==> src/rtl/intr_handler_mc_pkg.sv <==
// Shared types and output codes for the multi-channel interrupt handshake handler.
package intr_pkg;

  typedef enum logic [2:0] {
    S_INIT   = 3'd0,
    S_WAIT   = 3'd1,
    S_INTR_1 = 3'd2,
    S_ENIN   = 3'd3,
    S_ENIN_W = 3'd4,
    S_INTR   = 3'd5,
    S_INTR_W = 3'd6,
    S_TOUT   = 3'd7
  } state_e;

  localparam logic [1:0] CC_ENIN  = 2'b01;
  localparam logic [1:0] CC_INTR  = 2'b10;
  localparam logic [1:0] CC_ACKIN = 2'b11;

  localparam logic [1:0] OUT_NORM  = 2'b01;
  localparam logic [1:0] OUT_ACK   = 2'b00;
  localparam logic [1:0] OUT_IDONE = 2'b11;
  localparam logic [1:0] OUT_TOUT  = 2'b10;

endpackage

==> src/rtl/intr_handler_mc_rr_arbiter.sv <==
// Round-robin priority scan: first set request after rr_ptr_i, with wrap-around.
module rr_arbiter #(
  parameter int NCH = 4
) (
  input  logic [NCH-1:0]         eql_i,
  input  logic [$clog2(NCH)-1:0] rr_ptr_i,
  output logic [$clog2(NCH)-1:0] grant_o,
  output logic                   any_o
);

  localparam int IW = $clog2(NCH);

  logic [2*NCH-1:0] dbl;
  logic [NCH-1:0]   rot;

  // rot[k] is the request (rr_ptr_i + 1 + k) mod NCH
  assign dbl   = {eql_i, eql_i};
  assign rot   = NCH'(dbl >> (int'(rr_ptr_i) + 1));
  assign any_o = |eql_i;

  always_comb begin
    grant_o = '0;
    for (int k = NCH - 1; k >= 0; k--) begin
      if (rot[k]) grant_o = IW'((int'(rr_ptr_i) + 1 + k) % NCH);
    end
  end

endmodule

==> src/rtl/intr_handler_mc.sv <==
// Multi-channel enable/interrupt handshake FSM with round-robin grant and per-transaction timeout.
// state    | meaning
// S_INIT   | post-reset, announce normal status
// S_WAIT   | idle, grant into enable handshake
// S_INTR_1 | idle, grant into interrupt handshake
// S_ENIN   | enable handshake, waiting for req drop
// S_ENIN_W | enable done, waiting for req to stay low
// S_INTR   | interrupt handshake, waiting for req drop
// S_INTR_W | interrupt done, waiting for req to stay low
// S_TOUT   | one-cycle timeout report
module intr_handler_mc
  import intr_pkg::*;
#(
  parameter int NCH      = 4,
  parameter int WAIT_MAX = 15,
  parameter int CW       = 4
) (
  input  logic                   clock,
  input  logic                   reset,
  input  logic [NCH-1:0]         eql,
  input  logic                   cont_eql,
  output logic [1:0]             cc_mux,
  output logic [1:0]             uscite,
  output logic                   enable_count,
  output logic                   ackout,
  output logic [$clog2(NCH)-1:0] chan_sel,
  output logic                   timeout
);

  localparam int IW = $clog2(NCH);
  localparam logic [CW-1:0] WAIT_LAST = (WAIT_MAX == 0) ? '0 : CW'(WAIT_MAX - 1);

  state_e        state_q, state_d;
  logic [1:0]    cc_mux_q, cc_mux_d;
  logic [1:0]    uscite_q, uscite_d;
  logic          enable_count_q, enable_count_d;
  logic          ackout_q, ackout_d;
  logic [IW-1:0] chan_sel_q, chan_sel_d;
  logic [IW-1:0] rr_ptr_q, rr_ptr_d;
  logic          timeout_q, timeout_d;
  logic [CW-1:0] wait_cnt_q, wait_cnt_d;

  logic [IW-1:0] grant;
  logic          any;
  logic          req;
  logic          at_limit;

  rr_arbiter #(.NCH(NCH)) u_arb (
    .eql_i    (eql),
    .rr_ptr_i (rr_ptr_q),
    .grant_o  (grant),
    .any_o    (any)
  );

  assign req      = eql[chan_sel_q];
  assign at_limit = (WAIT_MAX != 0) && (wait_cnt_q >= WAIT_LAST);

  always_ff @(posedge clock) begin
    if (reset) begin
      state_q        <= S_INIT;
      cc_mux_q       <= 2'b00;
      uscite_q       <= 2'b00;
      enable_count_q <= 1'b0;
      ackout_q       <= 1'b0;
      chan_sel_q     <= '0;
      rr_ptr_q       <= IW'(NCH - 1);
      timeout_q      <= 1'b0;
      wait_cnt_q     <= '0;
    end else begin
      state_q        <= state_d;
      cc_mux_q       <= cc_mux_d;
      uscite_q       <= uscite_d;
      enable_count_q <= enable_count_d;
      ackout_q       <= ackout_d;
      chan_sel_q     <= chan_sel_d;
      rr_ptr_q       <= rr_ptr_d;
      timeout_q      <= timeout_d;
      wait_cnt_q     <= wait_cnt_d;
    end
  end

  always_comb begin
    state_d = state_q;
    case (state_q)
      S_INIT:   state_d = S_WAIT;
      S_WAIT:   state_d = any ? S_ENIN : S_INTR_1;
      S_INTR_1: state_d = any ? S_INTR : S_WAIT;
      S_ENIN:   state_d = !req ? S_ENIN_W : (at_limit ? S_TOUT : S_ENIN);
      S_ENIN_W: state_d = req ? S_ENIN_W : S_WAIT;
      S_INTR:   state_d = !req ? S_INTR_W : (at_limit ? S_TOUT : S_INTR);
      S_INTR_W: state_d = req ? S_INTR_W : S_WAIT;
      S_TOUT:   state_d = S_WAIT;
      default:  state_d = S_INIT;
    endcase
  end

  always_comb begin
    cc_mux_d       = cc_mux_q;
    uscite_d       = uscite_q;
    ackout_d       = ~cont_eql;
    enable_count_d = ~cont_eql;
    timeout_d      = 1'b0;
    chan_sel_d     = chan_sel_q;
    rr_ptr_d       = rr_ptr_q;
    wait_cnt_d     = wait_cnt_q;
    case (state_q)
      S_INIT: begin
        cc_mux_d = CC_ENIN;
        uscite_d = OUT_NORM;
      end
      S_WAIT, S_INTR_1: begin
        if (any) begin
          chan_sel_d = grant;
          uscite_d   = OUT_ACK;
          cc_mux_d   = CC_ACKIN;
          wait_cnt_d = '0;
        end else begin
          uscite_d = OUT_NORM;
          cc_mux_d = (state_q == S_WAIT) ? CC_INTR : CC_ENIN;
        end
      end
      S_ENIN, S_INTR: begin
        if (req) begin
          // Outputs hold through the cycle that leaves for S_TOUT; the counter saturates.
          uscite_d = OUT_ACK;
          cc_mux_d = CC_ACKIN;
          if (!at_limit && !(&wait_cnt_q)) wait_cnt_d = wait_cnt_q + 1'b1;
        end else if (state_q == S_ENIN) begin
          uscite_d       = OUT_NORM;
          cc_mux_d       = CC_ENIN;
          ackout_d       = 1'b1;
          enable_count_d = 1'b1;
        end else begin
          uscite_d = OUT_IDONE;
          cc_mux_d = CC_INTR;
        end
      end
      S_ENIN_W: begin
        uscite_d = OUT_NORM;
        cc_mux_d = CC_ENIN;
        if (!req) rr_ptr_d = chan_sel_q;
      end
      S_INTR_W: begin
        if (req) begin
          uscite_d = OUT_IDONE;
          cc_mux_d = CC_INTR;
        end else begin
          uscite_d = OUT_NORM;
          cc_mux_d = CC_ENIN;
          rr_ptr_d = chan_sel_q;
        end
      end
      S_TOUT: begin
        timeout_d = 1'b1;
        uscite_d  = OUT_TOUT;
        cc_mux_d  = CC_ENIN;
        rr_ptr_d  = chan_sel_q;
      end
      default: ;
    endcase
  end

  assign cc_mux       = cc_mux_q;
  assign uscite       = uscite_q;
  assign enable_count = enable_count_q;
  assign ackout       = ackout_q;
  assign chan_sel     = chan_sel_q;
  assign timeout      = timeout_q;

endmodule

==> config.mk <==
export PLATFORM = ihp-sg13g2
export DESIGN_NAME = intr_handler_mc
export DESIGN_NICKNAME = d
export VERILOG_FILES = /design/src/rtl/intr_handler_mc_pkg.sv /design/src/rtl/intr_handler_mc_rr_arbiter.sv /design/src/rtl/intr_handler_mc.sv
export SDC_FILE = /design/constraint.sdc
export NUM_CORES = 1
export LEC_CHECK = 0
export BUFFER_PORTS_ARGS = -buffer_cell sg13g2_buf_2
export CORE_MARGIN = 18
export CORE_UTILIZATION = 45
export DETAILED_ROUTE_END_ITERATION = 7
export MAX_ROUTING_LAYER = Metal4
export PLACE_DENSITY = 0.66
export SYNTH_ARGS = -nofsm -noshare
export SYNTH_HDL_FRONTEND = slang
export SYNTH_HIERARCHICAL = 1
export SYNTH_SLANG_ARGS = --single-unit
==> constraint.sdc <==
create_clock -name clock -period 1.25 [get_ports clock]
set_clock_uncertainty 0.2 [all_clocks]
set_input_delay 0.125 -clock clock [delete_from_list [all_inputs] [get_ports clock]]
set_output_delay 0.125 -clock clock [all_outputs]
set_load 0.01 [all_outputs]
# == Word-level counts from Yosys, hierarchy flattened ==
# Index checks and enable logic that the tools add are counted.
# classes
addsub,5
n_lt_le_gt_ge,2
eq_ne,11
shifts,1
mux,36
bitwise_logic,1
reduce_logical,17
# op_table
op,count
$mux W2,15
$pmux W3 S7,1
$mux W3,5
$eq A3 B3 Y1 const B,4
$mux W4,3
$pmux W2 S5,1
$reduce_or A2 Y1,5
$ne A2 B2 Y1 const B,4
$pmux W2 S4,1
$pmux W4 S2,1
$reduce_and A4 Y1,2
$shr A8 B3 Y4,1
$mux W1,7
$eq A3 B2 Y1 const B,2
$add A2 B2 Y2 const B,2
$add A4 B1 Y4 const B,1
$ge A4 B4 Y1 const B,1
$pmux W2 S2,1
$reduce_and A2 Y1,2
$reduce_bool A2 Y1,2
$reduce_or A4 Y1,1
$add A2 B1 Y3 const B,1
$eq A3 B1 Y1 const B,1
$logic_not A3 Y1,1
other kinds (7),8
# word_totals
reg_bits,17
input_bits,7
output_inout_bits,9

# == Longest topological paths before layout ==
# depth
ltp_word,6
mapped_depth,5
ltp_nobuf,5

# == Modules after synthesis ==
# Netlist, hierarchy kept.
# by_module_without_submodules
mod,n_inst,cells_each,area_each_um2
intr_handler_mc,1,102,1663.7
rr_arbiter,1,15,148.7

# == Worst setup path before layout ==
# No wires, ideal clock.
# synth_path
path_kind,reg2reg
from,register chan_sel_q[0] (netlist: chan_sel[0])
to,register state_q[0]
setup_time_ns,0.126
arrival_time_ns,0.879
required_ns,0.924
setup_slack_ns,0.045
stages_incl_launch_ff,6
path_buffers,1
synth_period_minus_slack_ns,1.205
path_cell_list,dfrbpq_1 mux4_1 buf_2 or3_1 o21ai_1 nor3_1
# synth_between
elab_chain_cells,4
elab_cells_between_ends,7
cone_classes,mux: 7
# synth_rtl
item,line,source
from (decl),intr_handler_mc.sv:38,"logic [IW-1:0] chan_sel_q, chan_sel_d;"
from (signal assigned),intr_handler_mc.sv:75,chan_sel_q <= chan_sel_d;
$bmux W1 S2 (*),intr_handler_mc.sv:55,assign req = eql[chan_sel_q];
$mux W1 (not written as such) (*),intr_handler_mc.sv:55,
"$mux W3, or another cell as far along",intr_handler_mc.sv:88,S_ENIN: state_d = !req ? S_ENIN_W : (at_limit ? S_TOUT : S_ENIN);
$pmux W3 S7 (*),intr_handler_mc.sv:84,case (state_q)
to (signal assigned),intr_handler_mc.sv:70,state_q <= state_d;
to (decl),intr_handler_mc.sv:33,"state_e state_q, state_d;"
# Mark *: on every way between the ends. The rest lies on a longest branch, timed or not. The select of a mux whose other input is x is not followed.
# A chain may end at the register's enable or synchronous reset.

# == Worst setup path after layout ==
# Ends and elaborated chain as after synthesis.

==> results.md <==
Drt:
- The count of nets left with antenna violations once routing finished came out at 0.
- For this run, the detailed router's first-pass iteration total came to 4.
- After detailed routing, the number of remaining DRC violations is 0.
- Summing over every cut layer, the via total after detailed routing is between 900 and 1000.
- The violation count after the first detailed-route iteration is 60.
- The routed wire length per instance is around 19 µm.
- The post-detailed-routing wire length is 3170 µm.
- In the routed layout, each cell is associated on average with a via count of approximately 5.4.

Floorplan:
- Measured along the y axis, the die boundary spans 99.5 µm.
- The die extent in x is 99.5 µm.
- The I/O pin count is 16.
- The starting utilization of the core area is a little under half.
- For this floorplan the total number of well-tap instances is 0.
- The die covers 9890 µm².
- The floorplan has 16 rows.
- The placeable core region is between 3000 and 4000 µm².

Logic synthesis:
- The XOR/XNOR share of the synthesized area is about 2.4%.
- The number of library cell types mapped by synthesis is 28.
- After synthesis, the largest family of logic cells by area is simple AND/OR/NAND/NOR gates.
- The post-synthesis share of cell area spent on and, or, nand and nor gates is roughly a quarter.
- The flip-flop cell with the highest count after synthesis is dfrbpq_1.
- The average cell area after synthesis is ~15 µm².
- The summed instance area of the synthesized netlist is between 1500 and 2000 µm².
- The portion of netlist area occupied by mux cells is 7.11%.
- The synthesized netlist devotes about 14% of its cell area to compound gates.
- Sequential cells were found to cover roughly 46% of the synthesized design area.
- For this run, the number of Yosys warnings is 4.
- The number of synthesized register bits is 17.
- The number of standard cells after synthesis is roughly 120.

STA:
- The final worst slack is around 14 ps.
- The peak clock frequency supported by timing is around 0.8 GHz.
- For the finished layout, the period the worst path requires is roughly 1200 ps.
- The total count of hold-check failures in the final report is 0.
- The max-fanout violation count is 0.
- The setup TNS after final layout is 0 ps.
- The final period utilization is a little over nine tenths.
- For the pin with the worst max-slew slack, the measured transition is between 150 and 200 ps.
- The final count of pins violating max slew is 0.
- The final number of setup-violating endpoints is 0.
- Setup repair after global routing could not meet its margin everywhere.
- The max-slew headroom at the worst pin is between 90% and 100%.
- The worst hold-check slack is 95.6 ps.

Pwr:
- The power share of the sequential group is a little under two thirds.
- The internal power summed over all cells is 974 µW.
- The cell area power density is ~550 nW/µm².
- The cell leakage power is ~100 nW.
- The switching power is ~270 µW.
- The switching power share of the total is a little over a fifth.
- Total power for the finished layout comes to about 1.2 mW.
- The maximum vdd drop is 4.97 mV.
- Combinational logic is responsible for a little under a fifth of the overall power.
- The share of total power dissipated in the clock network is 17.2%.

GRT:
- The initial antenna violation count was 0.
- For this run the aggregate overflow at the end of global routing stands at 0.
- The global-route wire length before repair is around 5300 µm.
- The number of global-route vias before repair is around 960.
- The pin count of the biggest net entering global routing is 9.
- Global routing used 7.08% of the available tracks across all layers.

Worst setup path:
- The critical path starts at chan_sel[0].
- In this run the worst path has a maximum fanout of 5.
- The register-to-register setup slack is 10 ps.
- The worst setup path is captured at a flip-flop.
- The worst register-to-register path ends at state_q[0].
- Walking the worst path, the cells encountered are mux4_1, buf_2, buf_2, or3_1, o21ai_1, nor3_1.
- The worst register-to-register path begins at chan_sel[0].
- The cell with the largest stage delay on the worst path is mux4_1.
- The cell repeated most along the worst path is buf_2.
- For this run, the slowest stage of the critical path takes about 270 ps.
- The worst setup path category is flip-flop to flip-flop.
- For the worst setup path, the data required time is roughly 1100 ps.
- The data arrival time of the critical path is roughly 1100 ps.
- The depth of the most critical reg-to-reg path is 6.
- The startpoint type of the worst setup path is a flip-flop.

CTS:
- Clock latency on the worst-skew pair, taken at its later pin, is around 200 ps.
- The clock transition time at the flip-flop clock pins of the worst setup and hold paths is 60 ps.
- TritonCTS built the clock tree.
- The number of sinks driven by the clock tree is 17.
- Clock tree synthesis inserted a total of 5 buffers.
- The cell at the root of the clock tree is buf_2.
- CTS built an H-tree with a depth of 2.
- The longest clock path from root to sink contains 2 buffers.

Finish:
- The number of nets in the final layout is roughly 180.
- The number of antenna repair diodes is 0.
- The layout has approximately 220 filler cells.
- The finished cells cover roughly 2300 µm².
- The share of post-route cells with drive strength above 1 is around 15%.
- The register area is 835 µm².
- The filler-free cell count of the finished design is 170.
- The final core area utilization is a little under 60%.
- The multi-input combinational cells in the finished layout cover a total of a little under 900 µm².
- The synthesis-to-layout area growth is 25.0%.

Placement:
- The number of port buffers is 15.
- The number of placed instances, taps included, is between 150 and 200.
- The placed instances occupy a cell area of about 2100 µm².
- The final HPWL from detailed placement is between 2000 and 2500 µm.
- The pre-CTS worst setup slack is between 1.5 and 2 ps.
- Routability-driven placement finished with a final weighted congestion of 0.533.

Worst hold path:
- The count of cells along the worst hold path is 4.
- The class of the tightest hold or removal check is primary input to flip-flop.
- The worst hold path begins at eql[2].
- The hold-critical path endpoint is chan_sel[0].

Job:
- The number of max-cap violations is 0.

Outcome:
- The flow ran to the end, and the final reports show no timing, DRC or antenna violations.
-- critical path, delay by kind of cell (launching register included) --
| kind | cells | cell delay, ps |
|---|---|---|
| compound gates | 1 | 50 |
| buf+inv | 2 | 180 |
| simple gates | 2 | 200 |
| flops | 1 | 210 |
| mux | 1 | 270 |
-- registers in the layout (all words and copies together), names as in the netlist --
signal / cells
timeout: 1
uscite: 2
wait_cnt_q: 4
cc_mux: 2
chan_sel: 2
ackout: 1
rr_ptr_q: 2
state_q: 3
-- final cells by class --
class / instances / share of cell area (%)
tie: 17 / 5.44
clock inverter: 3 / 0.721
multi-input combinational: 83 / 38.8
sequential: 17 / 36.8
clock buffer: 5 / 2.00
timing repair buffer: 36 / 14.1
inverter: 9 / 2.16
-- routing by layer --
layer   vias up  wire length (µm)  global-route usage, %
Metal1      505                 -                      -
Metal2      402              1770                   13.4
Metal3       17              1350                   7.63
Metal4        0                42                      0
Metal5        -                 0                      -
-- synth_stat cells, types with 3 or more instances --
cell type	instances	area, µm²
inv_1	9	49.0
nor3_1	4	36.3
nor2_1	7	50.8
nand4_1	3	32.7
nand3_1	4	36.3
nor2b_1	6	54.4
o21ai_1	11	99.8
buf_2	3	27.2
or2_1	5	45.4
a22oi_1	3	32.5
a21oi_1	11	99.8
mux2_1	5	90.7
buf_1	4	29.0
dfrbpq_1	17	833
nand2_1	6	43.5
-- what timing repair did --
item                                    in CTS  in global routing
pin swaps                                    0                  6
cloned                                       0                  0
setup buffers                                2                  1
endpoints found under the setup margin       3                 12
endpoints found under the hold margin        4                  0
gates resized for setup                      2                  5
hold buffers                                 2                  0
-- layout by cell type, fill, tap and decap left out --
master / instances
buf_2: 23
a221oi_1: 1
xor2_1: 2
a21o_1: 1
xnor2_1: 1
buf_1: 15
nor2_1: 7
inv_1: 12
nor2b_1: 6
mux2_1: 5
nand2_1: 6
or3_1: 1
nand3b_1: 2
tiehi: 17
mux4_1: 1
buf_4: 1
nor4_2: 1
dfrbpq_1: 16
dlygate4sd3_1: 2
nand4_1: 3
nor3_1: 4
nand2b_1: 2
o21ai_1: 11
a21oi_1: 11
nand3_1: 4
and3_1: 2
or2_1: 5
dfrbpq_2: 1
nor4_1: 1
and2_1: 2
or4_1: 1
a22oi_1: 3
-- logic make-up after synthesis --
family | Yosys count
AND/OR/NAND/NOR | 47
multiplexers | 6
buffers and inverters | 16
AO/OA/AOI/OAI | 27
flip-flops | 17
XOR/XNOR | 3
other | 1
-- worst max-delay path by stage --
| stage | endpoint | slack, ps | cells after the start |
|---|---|---|---|
| after global placement | state_q[1] | 30 | 5 |
| after global routing | wait_cnt_q[1] | -50 | 5 |
| after detailed placement | state_q[1] | 2 | 5 |
| after CTS | state_q[0] | 10 | 6 |
| final | state_q[0] | 10 | 6 |
| after floorplan | state_q[0] | 50 | 5 |
-- power groups by stage --
stage	logic [mW]	clock network [mW]	registers, mW
after floorplan	0.155	0	0.799
after CTS	0.226	0.220	0.791
final	0.237	0.213	0.792
after detailed placement	0.217	0	0.802
after global placement	0.213	0	0.801
after global routing	0.265	0.238	0.794
Power figures use the tool's default switching activity.
